$ cat src/rtl/aes_pkg.sv
// Shared AES types, constants and GF(2^8) multiply-by-2/4/8 units
// used by the inverse MixColumns sequencer and its column datapath.
package aes_pkg;

  typedef logic [127:0]    state_t;
  typedef logic [3:0][7:0] column_t;

  typedef enum logic [1:0] {IDLE, BUSY, DONE} ctrl_state_t;

  localparam int         NUM_COLS = 4;
  localparam logic [7:0] GF_POLY  = 8'h1B;

  // xtime: multiply by x modulo x^8+x^4+x^3+x+1
  function automatic logic [7:0] multiply2(input logic [7:0] b);
    return {b[6:0], 1'b0} ^ (b[7] ? GF_POLY : 8'h00);
  endfunction

  function automatic logic [7:0] multiply4(input logic [7:0] b);
    return multiply2(multiply2(b));
  endfunction

  function automatic logic [7:0] multiply8(input logic [7:0] b);
    return multiply2(multiply4(b));
  endfunction

endpackage

$ cat src/rtl/inv_mix_col_column.sv
// Combinational single-column (inverse) MixColumns unit.
// Optional MIXCOL_FWD_EN adds a forward-matrix result selected by fwd.
module inv_mix_col_column
  import aes_pkg::*;
(
`ifdef MIXCOL_FWD_EN
  input  logic    fwd,
`endif
  input  column_t col_in,
  output column_t col_out
);

  // a[0] is the top byte of the column (byte 4c), a[3] the bottom one
  logic [7:0] a   [4];
  logic [7:0] x2  [4];
  logic [7:0] x4  [4];
  logic [7:0] x8  [4];
  logic [7:0] m0e [4];
  logic [7:0] m0b [4];
  logic [7:0] m0d [4];
  logic [7:0] m09 [4];
  logic [7:0] inv [4];
`ifdef MIXCOL_FWD_EN
  logic [7:0] fwdr[4];
`endif

  always_comb begin
    for (int i = 0; i < 4; i++) begin
      a[i]   = col_in[3-i];
      x2[i]  = multiply2(a[i]);
      x4[i]  = multiply4(a[i]);
      x8[i]  = multiply8(a[i]);
      m0e[i] = x8[i] ^ x4[i] ^ x2[i];
      m0b[i] = x8[i] ^ x2[i] ^ a[i];
      m0d[i] = x8[i] ^ x4[i] ^ a[i];
      m09[i] = x8[i] ^ a[i];
    end
    // Each output row is the coefficient row {0e 0b 0d 09} rotated right by its index
    for (int i = 0; i < 4; i++) begin
      inv[i] = m0e[i] ^ m0b[(i+1)%4] ^ m0d[(i+2)%4] ^ m09[(i+3)%4];
    end
`ifdef MIXCOL_FWD_EN
    for (int i = 0; i < 4; i++) begin
      fwdr[i] = x2[i] ^ x2[(i+1)%4] ^ a[(i+1)%4] ^ a[(i+2)%4] ^ a[(i+3)%4];
    end
`endif
    col_out = '0;
    for (int i = 0; i < 4; i++) begin
`ifdef MIXCOL_FWD_EN
      col_out[3-i] = fwd ? fwdr[i] : inv[i];
`else
      col_out[3-i] = inv[i];
`endif
    end
  end

endmodule

$ cat src/rtl/inv_mix_col_ctrl.sv
// Inverse MixColumns sequencer: one 128-bit state in, COLS_PER_CYCLE columns
// transformed per BUSY cycle, result out. MIXCOL_FWD_EN adds a fwd mode input.
module inv_mix_col_ctrl
  import aes_pkg::*;
#(
  parameter int COLS_PER_CYCLE = 1
) (
  input  logic         clk,
  input  logic         n_rst,
  input  logic         clear,
  input  logic         in_valid,
  output logic         in_ready,
  input  logic [127:0] in_data,
`ifdef MIXCOL_FWD_EN
  input  logic         fwd,
`endif
  output logic         out_valid,
  input  logic         out_ready,
  output logic [127:0] out_data,
  output logic         busy
);

  generate
    if (COLS_PER_CYCLE != 1 && COLS_PER_CYCLE != 2 && COLS_PER_CYCLE != 4) begin : g_bad_cpc
      $error("inv_mix_col_ctrl: COLS_PER_CYCLE must be 1, 2 or 4");
    end
  endgenerate

  localparam int LAST_COL = NUM_COLS - COLS_PER_CYCLE;

  ctrl_state_t state, state_nxt;
  logic [1:0]  col;
  state_t      work, work_nxt;
  logic        last_col;
  column_t     col_in  [COLS_PER_CYCLE];
  column_t     col_out [COLS_PER_CYCLE];
`ifdef MIXCOL_FWD_EN
  logic        fwd_q;
`endif

  assign last_col = (col == 2'(LAST_COL));

  always_ff @(posedge clk or negedge n_rst) begin
    if (!n_rst) state <= IDLE;
    else        state <= state_nxt;
  end

  always_comb begin
    state_nxt = state;
    if (clear) begin
      state_nxt = IDLE;
    end else begin
      case (state)
        IDLE:    if (in_valid)  state_nxt = BUSY;
        BUSY:    if (last_col)  state_nxt = DONE;
        DONE:    if (out_ready) state_nxt = IDLE;
        default: state_nxt = IDLE;
      endcase
    end
  end

  always_comb begin
    in_ready  = (state == IDLE);
    out_valid = (state == DONE);
    busy      = (state != IDLE);
    out_data  = (state == DONE) ? work : '0;
  end

  // Column slots: slot g works on column col+g; col is always a multiple of COLS_PER_CYCLE
  for (genvar g = 0; g < COLS_PER_CYCLE; g++) begin : g_col
    assign col_in[g] = work[127-32*(int'(col)+g) -: 32];
    inv_mix_col_column u_col (
`ifdef MIXCOL_FWD_EN
      .fwd     (fwd_q),
`endif
      .col_in  (col_in[g]),
      .col_out (col_out[g])
    );
  end

  always_comb begin
    work_nxt = work;
    for (int g = 0; g < COLS_PER_CYCLE; g++) begin
      work_nxt[127-32*(int'(col)+g) -: 32] = col_out[g];
    end
  end

  always_ff @(posedge clk or negedge n_rst) begin
    if (!n_rst) begin
      work  <= '0;
      col   <= '0;
`ifdef MIXCOL_FWD_EN
      fwd_q <= 1'b0;
`endif
    end else if (clear) begin
      col   <= '0;
    end else begin
      case (state)
        IDLE: if (in_valid) begin
          work  <= in_data;
          col   <= '0;
`ifdef MIXCOL_FWD_EN
          fwd_q <= fwd;
`endif
        end
        BUSY: begin
          work <= work_nxt;
          col  <= last_col ? 2'd0 : col + 2'(COLS_PER_CYCLE);
        end
        default: ;
      endcase
    end
  end

endmodule

$ cat config.mk
export PLATFORM = ihp-sg13g2
export DESIGN_NAME = inv_mix_col_ctrl
export DESIGN_NICKNAME = d
export VERILOG_FILES = /design/src/rtl/aes_pkg.sv /design/src/rtl/inv_mix_col_column.sv /design/src/rtl/inv_mix_col_ctrl.sv
export SDC_FILE = /design/constraint.sdc
export NUM_CORES = 1
export LEC_CHECK = 0
export ABC_AREA = 1
export BUFFER_PORTS_ARGS = -buffer_cell sg13g2_buf_2
export CAP_MARGIN = 15
export CORE_MARGIN = 22
export CORE_UTILIZATION = 57
export DETAILED_ROUTE_END_ITERATION = 10
export GPL_TIMING_DRIVEN = 0
export PLACE_DENSITY = 0.9
export SLEW_MARGIN = 10
export SYNTH_ARGS = -nofsm -noshare
export SYNTH_HDL_FRONTEND = slang
export SYNTH_SLANG_ARGS = --single-unit
$ cat constraint.sdc
create_clock -name clk -period 2.25 [get_ports clk]
set_input_delay 0.45 -clock clk [delete_from_list [all_inputs] [get_ports clk]]
set_output_delay 0.45 -clock clk [all_outputs]
set_load 0.02 [all_outputs]
======== Word-level counts from Yosys, hierarchy flattened ========
Cells that the tools add are included.
Widths: inputs -> output; s select.
cells by class
  $add $sub $neg .......................... 3
  eq/ne operators ......................... 7
  shifts and indexed selects .............. 3
  muxes and demuxes ....................... 25
  bitwise operators ....................... 49
  reduce and logical (&&, ||, !) cells .... 7
operators with widths
  kind                       number
  $xor 8x8->8                46
  $mux 128                   2
  $pmux 128 s2               1
  $shift 32x33->159 const A  1
  $shiftx 159x8->32          1
  $shiftx 32x33->159         1
  $bwmux 128                 1
  $mux 5                     12
  $neg 8->33                 1
  $xor 8x5->8                2
  $mux 2                     7
  $sub 7x7->8 const A        1
  $ne 3x3->1 const B         2
  $pmux 2 s3                 1
  $reduce_and 3->1           2
  $eq 2x2->1 const B         2
  $pmux 2 s2                 1
  $reduce_bool 2->1          2
  $ne 3x2->1 const B         1
  $reduce_bool 3->1          1
  $add 2x1->2 const B        1
  $eq 2x1->1 const B         1
  $logic_not 2->1            1
  $ne 2x2->1 const B         1
  other kinds (2)            2
storage, ports and cells
  register bits ........................... 132
  input bits .............................. 133
  word-level logic and storage cells ...... 97

======== Longest topological paths before layout ========
Gate-level depths: netlist of run 1.
  depth in word-level cells ............... 16
  mapped depth ............................ 22
  depth with buffers taken out ............ 20

======== By module ========
From an unflattened synthesis of run 1, not the netlist that was laid out.
second synthesis, totals
  cells, all modules ...................... 1736
  area, all modules ....................... 21012.0 um^2
modules (own cells, without submodules)
  module              times used  cells each  area an instance (um^2)
  inv_mix_col_ctrl    1           1365        16427.0
  inv_mix_col_column  1           371         4585.0

======== Worst setup path before layout of run 1 ========
OpenSTA, ideal clock, no wires.
  kind .................................... reg2reg
  start point ............................. register col[1]
  end point ............................... register work[75]
  library setup time ...................... 123 ps
  arrival time ............................ 1738 ps
  path slack .............................. 389 ps
  stages on the path, launching flop included .. 18
  period minus slack after synthesis ...... 1861 ps
  cell sequence ........................... dfrbpq_1 > buf_16 > nor2_2 > buf_8 > buf_16 > buf_8 > nand2_1 > o21ai_1 > nor2_1 > inv_1 > nand3_1 > nand2_2 > xnor2_1 > xor2_1 > nand3_1 > nand2_1 > nand3_1 > a21oi_1
between the ends
  cells in the longest elaborated chain, start to end .. 14
ends and longest elaborated chain
  what                                                    RTL line                                                                      text
  start, declared                                         inv_mix_col_ctrl.sv:32                                                        logic [1:0] col;
  start signal, assigned                                  inv_mix_col_ctrl.sv:108                                                       col <= last_col ? 2'd0 : col + 2'(COLS_PER_CYCLE);
  $sub 7x7->8 *                                           inv_mix_col_ctrl.sv:71, inv_mix_col_ctrl.sv:84
  $shiftx 159x8->32                                       inv_mix_col_ctrl.sv:71                                                        assign col_in[g] = work[127-32*(int'(col)+g) -: 32];
  $xor 8x8->8, or another cell as far along (2 in a row)  aes_pkg.sv:15                                                                 return {b[6:0], 1'b0} ^ (b[7] ? GF_POLY : 8'h00);
  $mux 5, or another cell as far along                    aes_pkg.sv:15
  $xor 8x8->8                                             aes_pkg.sv:15
  $xor 8x8->8 (on tied branches)                          inv_mix_col_column.sv:33, inv_mix_col_column.sv:35, inv_mix_col_column.sv:34
  $xor 8x8->8 (on tied branches)                          inv_mix_col_column.sv:33, inv_mix_col_column.sv:34
  $xor 8x8->8 (3 in a row)                                inv_mix_col_column.sv:40                                                      inv[i] = m0e[i] ^ m0b[(i+1)%4] ^ m0d[(i+2)%4] ^ m09[(i+3)%4];
  $shiftx 32x33->159                                      inv_mix_col_ctrl.sv:84                                                        work_nxt[127-32*(int'(col)+g) -: 32] = col_out[g];
  $bwmux 128 *                                            inv_mix_col_ctrl.sv:84
  $pmux 128 s2 *                                          inv_mix_col_ctrl.sv:98                                                        case (state)
  end signal, assigned                                    inv_mix_col_ctrl.sv:100                                                       work <= in_data;
  end signal, assigned                                    inv_mix_col_ctrl.sv:107                                                       work <= work_nxt;
  end, declared                                           inv_mix_col_ctrl.sv:33                                                        state_t work, work_nxt;
Every way passes the cells marked *; elsewhere a longest branch is shown, timed or not.
A chain may end at the register's enable or synchronous reset.

======== Worst setup path in the final report of run 1 ========
  start point ............................. register col[0]
  end point ............................... register work[115]
The elaborated chain is that of the path after synthesis.

==> impl_results.md, run 1 <==
* Relative slew slack at 84.51%
* RSZ-0062 raised after global routing: true
* Ports at 264
* Clock Latency Late Sink at between 0.4 and 0.5 ns
* Setup_tns at -60.20 ns
* Ys Warns at 1
* Hold EP: work[97]
* Status: finished, violations left
* Post-synthesis average cell area at 12.20 um^2
* Worst-path maximum fanout at 8
* Max clock buf depth at 3
* Slew @ Worst Pin at around 0.39 ns
* Initial DRC Count at between 4000 and 5000
* NumNets Final at around 2400
* Core area at 0.03485 mm^2
* Hold WC Path Type: input pin to flip-flop
* Fin crit period at 3.006 ns
* Crit Path Class: flip-flop to flip-flop
* GR peak layer: Metal2
* Die Area at 0.05399 mm^2
* Wire length on Metal4 at 34.31 mm
* Clock H-tree levels at 5
* P&R area growth vs syn at 39.69%
* Worst setup margin at -0.7560 ns
* Metal3 WL at around 38 mm
* Final Skew at between 0.03 and 0.04 ns
* Violations in the final reports: DRC, fanout limit, setup timing
* Clock-pin slew on the worst setup and hold paths at around 0.030 ns
* Synth Instances at 1658
* Max-fanout violation count at 1
* Maxcap violations at 0
* Most common cell after layout, fill and taps aside: buf_2
* Post-DRT Antenna Nets at 0
* Num CTS Buffers at 49
* Netlist cell types at 25
* GP Congestion at 0.6332
* Chip height at 232.4 um
* R2r worst-path depth at 18
* Cell Rows at 49
* Final-report hold violation count at 0
* Grt Metal3 use at 31.49%
* Layout cell share with drive strength beyond 1 at 27.32%
* Grt ovf at 0
* Cell Area, Synth at between 0.02 and 0.025 mm^2
* Slew Viols, Final at 0
* Metal2 Routed Length at approximately 36 mm
* GRT Total Usage at 23.27%
* # hold bufs at CTS at 0
* Initial Utilization at 58.03%
* Wire per inst at 51.05 um
* Via count at 20600
* Post-synthesis sequential area ratio at 31.98%
* CTS tree: done
* WP data required at about 2.5 ns
* Post-Route WL at 118.1 mm
* Largest net degree at the start of global routing at 17
* First-pass GRT wire length at around 140 mm
* Pre-Repair DR Iteration Count at 11
* #FFs+latches synth at 132
* Vias/cell at 8.905
* CP Launch Type: flip-flop
* Final setup fails at 174
* Critical Path AT at 3.28 ns
* Commonest cells after routing, fill and taps aside: buf_2 (330), buf_1 (303), nor2_1 (191)
* RR Startpoint: col[0]
* CP Capture Type: flip-flop
* Hold depth at 3
* Syn Nets at ~1800
* Final worst path period share at 133.6%
* Post-synth top flop: dfrbpq_1
* Number of global-route vias before repair at 16210
* Initial antenna violation count at 0
* Die X at between 200 and 250 um
* R2R setup slack at -0.76 ns
* N_taps at 0
* Metal4 usage at roughly 15%
* DR DRC count at 34
* Final HPWL DP at 64.52 mm
* Fmax at around 330 MHz
* Clock root buffer: buf_8
* CTS sink count at 132
* Worst R2R End: work[115]
* Metal2 Usage GRT at a little under half
* PortBufs at 263
* Antenna diodes at 0
* HP Start: in_data[97]
## critical path: stages, from the launching register on
cell and delay, ns:
dfrbpq_2 0.21, buf_8 0.10, inv_4 0.03, buf_8 0.07, buf_8 0.09, nand2_2 0.10
buf_8 0.12, buf_8 0.09, o21ai_1 0.19, nor2_2 0.14, buf_1 0.14, xnor2_1 0.30
xnor2_1 0.25, buf_2 0.19, xnor2_1 0.16, xnor2_1 0.13, buf_2 0.16, nand3_1 0.19
a21oi_2 0.13
## cells by family (layout without fill, tap and decap cells)
group,count (synthesis),after routing,share of synthesized area (%)
flops,132,132,31.98
xor+xnor,196,196,14.07
simple gates,761,761,30.11
mux,1,1,0.08973
buf+inv,271,926,9.575
compound gates,297,297,14.18
## through the flow
| step | instances | cell area (um^2) | hold WS, ns | util [%] | worst slack [ns] |
|---|---|---|---|---|---|
| 2_1_floorplan | 1658 | 20220 | 0.2814 | - | 0.3894 |
| 6_report | 2313 | 28250 | 0.2649 | 81.06 | -0.7560 |
| 3_5_place_dp | 2040 | 23470 | 0.2978 | 67.35 | -1.179 |
| 4_1_cts | 2209 | 26650 | 0.2533 | 76.46 | -0.01344 |
| 3_3_place_gp | 1921 | 22610 | 0.2921 | 64.87 | -0.4116 |
| 5_1_grt | 2313 | 28250 | 0.2654 | 81.06 | -0.5904 |
## layout make-up
cell class	instances	area, um^2
Multi-Input combinational cell	1255	12300
Timing Repair Buffer	602	5895
Sequential cell	132	6470
Fill cell	1005	6601
Clock buffer	49	1504
Buffer	100	1087
Inverter	171	974.3
Clock inverter	4	21.77
## worst max path at each step
stage                      to  cells after the start    from
finish              work[115]                     18  col[0]
global route         work[51]                     21  col[1]
CTS                 work[115]                     17  col[1]
detailed placement   work[17]                     19  col[1]
global placement     work[73]                     14  col[1]
floorplan            work[75]                     17  col[1]
## Yosys cell counts, types with 22 or more instances
cell	number	area, um^2
buf_1	80	580.6
xnor2_1	181	2627
o21ai_1	24	217.7
nand3_1	168	1524
nand2_2	22	239.5
inv_1	167	909.0
nor2_1	209	1517
nand2_1	289	2097
dfrbpq_1	132	6467
a21oi_1	176	1597
a22oi_1	97	1052
nor2b_1	26	235.9
## metal layers
| metal | vias up | share of wire [%] |
|---|---|---|
| Metal1 | 6784 | - |
| Metal2 | 8601 | 31 |
| Metal3 | 3621 | 32 |
| Metal4 | 1591 | 29 |
| Metal5 | - | 8.5 |
## state kept, by name, summed over array words and instances, names as in the netlist
signal and count:
col 2, work 128, state 2
## what timing repair did
action	CTS	global route
gates resized for setup	106	164
endpoints found under the setup margin	129	163
pin swaps	89	141
setup buffers	116	113
Power of run 1 is left out: the tool's default activity adds up to more than one toggle a clock period on the data nets, which glitch-free logic cannot reach.
==> run 2, diff against run 1 <==
--- a/config.mk
+++ b/config.mk
@@ -9,10 +9,11 @@
 export BUFFER_PORTS_ARGS = -buffer_cell sg13g2_buf_2
 export CAP_MARGIN = 15
 export CORE_MARGIN = 22
-export CORE_UTILIZATION = 57
+export CORE_UTILIZATION = 35
 export DETAILED_ROUTE_END_ITERATION = 10
 export GPL_TIMING_DRIVEN = 0
-export PLACE_DENSITY = 0.9
+export PLACE_DENSITY = 0.62
+export REMOVE_ABC_BUFFERS = 1
 export SLEW_MARGIN = 10
 export SYNTH_ARGS = -nofsm -noshare
 export SYNTH_HDL_FRONTEND = slang
==> run 2 against run 1 <==
Net effect:
- largest cell class unchanged
- die area is 50% higher
- critical path type unchanged
- non-clock buffer count decreased by 1
- clock-buffer cell count did not move
- the flow finishes with violations (fanout limit, setup timing)
- wire length is 31% lower
- setup slack gained 0.54 ns
- hold slack improved by 0.015 ns
- sequential share of layout area fell by 0.28 points
- via count is 31% lower
- register-to-register slack better by 0.54 ns
- final cell count about the same
- final area up 1.2%
- sequential cell count unchanged
==> impl_results.md, run 2 (synthesis gave the netlist of run 1 again) <==
* Status: finished, violations left
* Violations in the final reports: fanout limit, setup timing
* Final HPWL DP at 61.21 mm (-5.1%)
* Wire per inst at 35.20 um (-31%)
* WP buf/inv at 10 (+1)
* Core area at 0.05715 mm^2 (+64%)
* Filler instances at 3495 (+250%)
* Crit path from: col[1]
* Final Skew at 0.01163 ns (-0.02188 ns)
* Largest net degree at the start of global routing at 17 (unchanged)
* NumNets Final at 2443 (-0.041%)
* CP Launch Type: flip-flop
* Ports at 264 (unchanged)
* WP data required at 2.51 ns (-0.02 ns)
* Die X at 284.4 um (+22%)
* CP most frequent cell: buf_8
* Clock root buffer: buf_8
* Clock Latency Late Sink at 0.38 ns (-0.04 ns)
* CTS sink count at 132 (unchanged)
* Footprint of the multi-input gates at 0.01244 mm^2 (+1.1%)
* Cells along the critical path: buf_4, buf_4, nor2_2, buf_8, buf_16, buf_16, buf_2, nand2_2, nand2_2, nor2_2, buf_8, buf_8, xnor2_1, buf_2, xnor2_1, nand3_1, nand3_1, nand2_2, xnor2_1, buf_8, nand3_1, a21oi_1
* RSZ-0062 raised after global routing: true
* First-pass GRT wire length at 111.5 mm (-18%)
* Maxcap violations at 0 (unchanged)
* # hold bufs at CTS at 0 (unchanged)
* Layout cell share with drive strength beyond 1 at 30.45% (+3.1 points)
* Clock-pin slew on the worst setup and hold paths at 0.03 ns (about the same)
* Num CTS Buffers at 49 (unchanged)
* Post-Route WL at 81.39 mm (-31%)
* Max clock buf depth at 3 (unchanged)
* RR Startpoint: col[1]
* R2R setup slack at -0.21 ns (+0.54 ns)
* Post-DRT Antenna Nets at 0 (unchanged)
* Final-report hold violation count at 0 (unchanged)
* Crit-path leading delay family: buffers and inverters
* CTS tree: done
* Chip height at 284.4 um (+22%)
* Crit-path max cell delay at 0.21 ns (-0.09 ns)
* Slew Viols, Final at 0 (unchanged)
* Critical Path AT at 2.72 ns (-0.56 ns)
* Grt ovf at 0 (unchanged)
* Max reg flops at 128 (unchanged)
* Number of global-route vias before repair at 13780 (-15%)
* Relative slew slack at 88.09% (+3.6 points)
* Pre-Repair DR Iteration Count at 5 (-6)
* Initial Utilization at 35.38% (-23 points)
* Fin crit period at 2.462 ns (-0.5444 ns)
* N_taps at 0 (unchanged)
* Crit-path slowest cell: dfrbpq_2
* GRT Total Usage at 12.56% (-11 points)
* Worst setup margin at -0.2116 ns (+0.5444 ns)
* CP Capture Type: flip-flop
* GP Congestion at 0.5645 (-11%)
* DR DRC count at 0 (-100%)
* Max-fanout violation count at 1 (unchanged)
* Worst R2R End: work[45]
* Crit Path Class: flip-flop to flip-flop
* Initial DRC Count at 980 (-77%)
* Most common cell after layout, fill and taps aside: buf_2
* Cell Rows at 63 (+29%)
* Via count at 14300 (-31%)
* Hold WC Path Type: input pin to flip-flop
* P&R area growth vs syn at 41.42%
* Final worst path period share at 109.4% (-24 points)
* Antenna diodes at 0 (unchanged)
* Hold EP: work[61]
* Fmax at 406.2 MHz (+22%)
* Vias/cell at 6.183 (-31%)
* Final Hold Slack at 0.2798 ns (+0.01489 ns)
* Hold depth at 3 (unchanged)
* Worst-path maximum fanout at 8 (unchanged)
* PortBufs at 263 (unchanged)
* Die Area at 0.08087 mm^2 (+50%)
* Commonest cells after routing, fill and taps aside: buf_2 (345), buf_1 (267), nor2_1 (187)
* Reg with most FFs: work
* R2r worst-path depth at 22 (+4)
* Initial antenna violation count at 0 (unchanged)
* Top Registers: work x128, col x2, state x2
* Seq. cell area at 0.006470 mm^2 (unchanged)
* HP Start: in_data[61]
* Slew @ Worst Pin at 0.2986 ns (-0.08990 ns)
* Clock H-tree levels at 5 (unchanged)
* Final setup fails at 119 (-32%)
-- run 2: final cells by class --
class                      count  share of cell area (%)
clock inverter                 4                 0.07613
sequential                   132                   22.62
inverter                     171                   3.394
timing repair buffer         701                   25.16
clock buffer                  49                   5.259
multi-input combinational   1255                   43.49
-- run 2: how the worst max path moves through the flow --
stage               depth (start not counted)  slack (ns)        end
finish                                     22       -0.21   work[45]
global route                               25       -0.37   work[13]
CTS                                        22       -0.22   work[94]
detailed placement                         23       -2.41   work[73]
global placement                            5       -6.00  work[117]
floorplan                                   5       -2.28  work[116]
-- run 2: metal layers --
metal / global-route usage (%) / vias up / wire (um)
Metal4: 0.9611 / 21 / 6314
Metal1: - / 6783 / -
Metal3: 20.98 / 747 / 37370
Metal5: 0 / - / 116
Metal2: 29.22 / 6745 / 37580
-- run 2: worst reg2reg max path: stages, from the launching register on --
cell and delay [ns]:
dfrbpq_2 0.21, buf_4 0.14, buf_4 0.15, nor2_2 0.07
buf_8 0.09, buf_16 0.07, buf_16 0.08, buf_2 0.08
nand2_2 0.03, nand2_2 0.05, nor2_2 0.07, buf_8 0.09
buf_8 0.07, xnor2_1 0.09, buf_2 0.13, xnor2_1 0.14
nand3_1 0.19, nand3_1 0.11, nand2_2 0.07, xnor2_1 0.14
buf_8 0.12, nand3_1 0.08, a21oi_1 0.08
-- run 2: per-stage QoR --
stage	TNS, ns	cell area, um^2	worst slack (ns)	utilization, %	std cells
after floorplan	-290.48	19240	-2.284	-	1558
after global placement	-853.00	21620	-5.996	37.83	1821
after detailed placement	-277.17	22940	-2.413	40.14	2003
after CTS	-13.22	27600	-0.2169	48.28	2246
after global routing	-30.62	28600	-0.3655	50.04	2312
final	-11.55	28600	-0.2116	50.04	2312
-- run 2: what timing repair did --
item,in CTS,in global routing
gates resized for setup,272,121
endpoints found under the setup margin,153,152
setup buffers,201,77
pin swaps,166,167
Power of run 2 is left out for the same reason.
==> run 3, diff against run 2 <==
--- a/config.mk
+++ b/config.mk
@@ -5,16 +5,14 @@
 export SDC_FILE = /design/constraint.sdc
 export NUM_CORES = 1
 export LEC_CHECK = 0
-export ABC_AREA = 1
 export BUFFER_PORTS_ARGS = -buffer_cell sg13g2_buf_2
 export CAP_MARGIN = 15
 export CORE_MARGIN = 22
 export CORE_UTILIZATION = 35
 export DETAILED_ROUTE_END_ITERATION = 10
 export GPL_TIMING_DRIVEN = 0
-export PLACE_DENSITY = 0.62
+export PLACE_DENSITY = 0.63
 export REMOVE_ABC_BUFFERS = 1
-export SLEW_MARGIN = 10
 export SYNTH_ARGS = -nofsm -noshare
 export SYNTH_HDL_FRONTEND = slang
 export SYNTH_SLANG_ARGS = --single-unit
==> run 3 against run 2 <==
Net effect:
- the run ends with fanout limit unresolved
- utilization shrank 2.4 points
- critical path depth shrank 9
- global-route usage shrank 1.8 points
- non-clock buffer count shrank 149
==> impl_results.md, run 3 <==
* Simple-Gate Fraction of Synth Area at 16.28% (-14 points)
* #FFs+latches synth at 132 (unchanged)
* Antenna diodes at 0 (unchanged)
* Initial DRC Count at 599 (-39%)
* Initial antenna violation count at 0 (unchanged)
* Core area at 0.04830 mm^2 (-15%)
* Clock-pin slew on the worst setup and hold paths at 0.03 ns (about the same)
* Wire length on Metal4 at 1.797 mm (-72%)
* Relative slew slack at 86.94% (-1.1 points)
* Ys Warns at 1 (unchanged)
* Grt ovf at 0 (unchanged)
* Clock H-tree levels at 5 (unchanged)
* Xor/xnor share of the synthesized area at 16.83% (+2.8 points)
* Initial Utilization at 35.35% (about the same)
* NumNets Final at 1722 (-30%)
* CP Launch Type: flip-flop
* WP data required at 2.50 ns (about the same)
* GRT Total Usage at 10.74% (-1.8 points)
* Max-fanout violation count at 1 (unchanged)
* Final HPWL DP at 46.43 mm (-24%)
* Reg with most FFs: work
* Post-DRT Antenna Nets at 0 (unchanged)
* Post-synth top area share at 37.87% (+5.9 points)
* Final Skew at 0.006961 ns (-0.004668 ns)
* Fmax at 453.1 MHz (+12%)
* Vias/cell at 6.120 (-1.0%)
* PortBufs at 263 (unchanged)
* Clock Latency Late Sink at 0.37 ns (about the same)
* Hold WC Path Type: input pin to flip-flop
* Chip height at 264.9 um (-6.9%)
* Number of global-route vias before repair at 9692 (-30%)
* Die Area at 0.07016 mm^2 (-13%)
* GP Congestion at 0.5620 (-0.44%)
* Post-synthesis average cell area at 15.72 um^2 (+29%)
* Layout cell share with drive strength beyond 1 at 26.84% (-3.6 points)
* Crit Path Class: flip-flop to flip-flop
* Maxcap violations at 0 (unchanged)
* Cell with the most instances after synthesis: xnor2_1
* Slew @ Worst Pin at 0.3274 ns (+0.02875 ns)
* Max clock buf depth at 3 (unchanged)
* DR DRC count at 0 (unchanged)
* Post-Route WL at 59.34 mm (-27%)
* Combinational family with the most area after synthesis: XOR/XNOR gates
* Post-synthesis sequential area ratio at 37.87% (+5.9 points)
* N_taps at 0 (unchanged)
* Worst-path maximum fanout at 8 (unchanged)
* CTS tree: done
* Violations in the final reports: fanout limit
* CP Capture Type: flip-flop
* Commonest cells after routing, fill and taps aside: buf_2 (308), buf_1 (205), xnor2_1 (172)
* Synth cell count leaders: xnor2_1 (172), a21oi_1 (163), nor2_1 (154)
* Final worst path period share at 98.09% (-11 points)
* Post-synthesis compound-gate area fraction at 14.11% (-0.065 points)
* Ports at 264 (unchanged)
* Via count at 9737 (-32%)
* Pre-Repair DR Iteration Count at 4 (-1)
* Largest net degree at the start of global routing at 17 (unchanged)
* Largest area contributor in the netlist: dfrbpq_1
* Num CTS Buffers at 49 (unchanged)
* Cell Area, Synth at 0.01708 mm^2 (-16%)
* Die X at 264.9 um (-6.9%)
* Cell Rows at 58 (-7.9%)
* Final setup fails at 0 (-100%)
* Most common cell after layout, fill and taps aside: buf_2
* Top Registers: work x128, col x2, state x2
* CTS sink count at 132 (unchanged)
* Post-synth top flop: dfrbpq_1
* Slew Viols, Final at 0 (unchanged)
* P&R area growth vs syn at 34.70%
* # hold bufs at CTS at 0 (unchanged)
* Critical Path AT at 2.45 ns (-0.27 ns)
* Uppermost layer routed: Metal5
* Metal2 Routed Length at 29.09 mm (-23%)
* RSZ-0062 raised after global routing: true
* Mux cell area share after synthesis at 8.417% (+8.3 points)
* Clock root buffer: buf_8
* Synth Instances at 1086 (-34%)
* Final-report hold violation count at 0 (unchanged)
* Metal3 WL at 28.44 mm (-24%)
* Netlist cell types at 25 (unchanged)
* Max reg flops at 128 (unchanged)
* Post-layout util at 47.62% (-2.4 points)
* Wire per inst at 37.30 um (+5.9%)
* Area contributors post-synth: dfrbpq_1 (38%), xnor2_1 (15%), a21oi_1 (8.7%)
* Fin crit period at 2.207 ns (-0.2546 ns)
* First-pass GRT wire length at 81.65 mm (-27%)
* Status: finished, violations left
==> run 3: logic make-up after synthesis <==
family          after synthesis
simple gates                343
compound gates              253
xor+xnor                    198
flops                       132
buf+inv                     116
mux                          44
==> run 3: critical path, cell delays in order (launching register included) <==
cell      delay, ns
dfrbpq_2       0.25
buf_8          0.13
buf_16         0.08
mux4_1         0.30
buf_8          0.12
xnor2_1        0.12
xor2_1         0.16
xnor2_1        0.19
xnor2_1        0.16
xnor2_1        0.13
xnor2_1        0.11
buf_2          0.12
o21ai_1        0.08
mux2_1         0.12
==> run 3: repair_timing <==
| action | CTS | global route |
|---|---|---|
| endpoints found under the setup margin | 216 | 155 |
| pin swaps | 42 | 73 |
| gates resized for setup | 40 | 73 |
| setup buffers | 69 | 80 |
==> run 3: path summary, 6_finish.rpt <==
| path | from | to | slack (ns) | cells past startpoint |
|---|---|---|---|---|
| hold / removal | clear | state[1] | 0.24 | 2 |
| setup reg to reg | col[0] | work[91] | 0.04 | 13 |
| setup / recovery | col[0] | work[91] | 0.04 | 13 |
| max in group asynchronous | n_rst | work[87] | 1.12 | 4 |
| min in group asynchronous | n_rst | work[92] | 0.54 | 2 |
| hold reg to reg | work[101] | work[101] | 0.30 | 2 |
==> run 3: routing by layer <==
metal   vias to the layer above  global-route usage [%]
Metal1                     4782                       -
Metal2                     4671                   24.78
Metal3                      280                   18.61
Metal4                        4                  0.1686
Metal5                        -                0.009894
==> run 3: layout make-up <==
type	count	area (um^2)
Fill cell	2906	25300
Multi-Input combinational cell	838	9629
Sequential cell	132	6470
Timing Repair Buffer	552	5285
Clock buffer	49	1504
Inverter	16	90.72
Clock inverter	4	21.77
==> run 3: through the flow <==
step / instances / setup slack (ns) / instance area (um^2) / TNS [ns] / hold slack, ns
global route: 1591 / -0.1046 / 23000 / -1.992 / 0.2052
global placement: 1249 / -3.729 / 18440 / -635.43 / 0.2845
detailed placement: 1395 / -1.357 / 19500 / -125.49 / 0.2896
CTS: 1514 / 0.0001479 / 21790 / 0 / 0.2077
finish: 1591 / 0.04302 / 23000 / 0 / 0.2390
floorplan: 986 / -1.203 / 16060 / -219.72 / 0.2711
Power of run 3 is left out for the same reason.
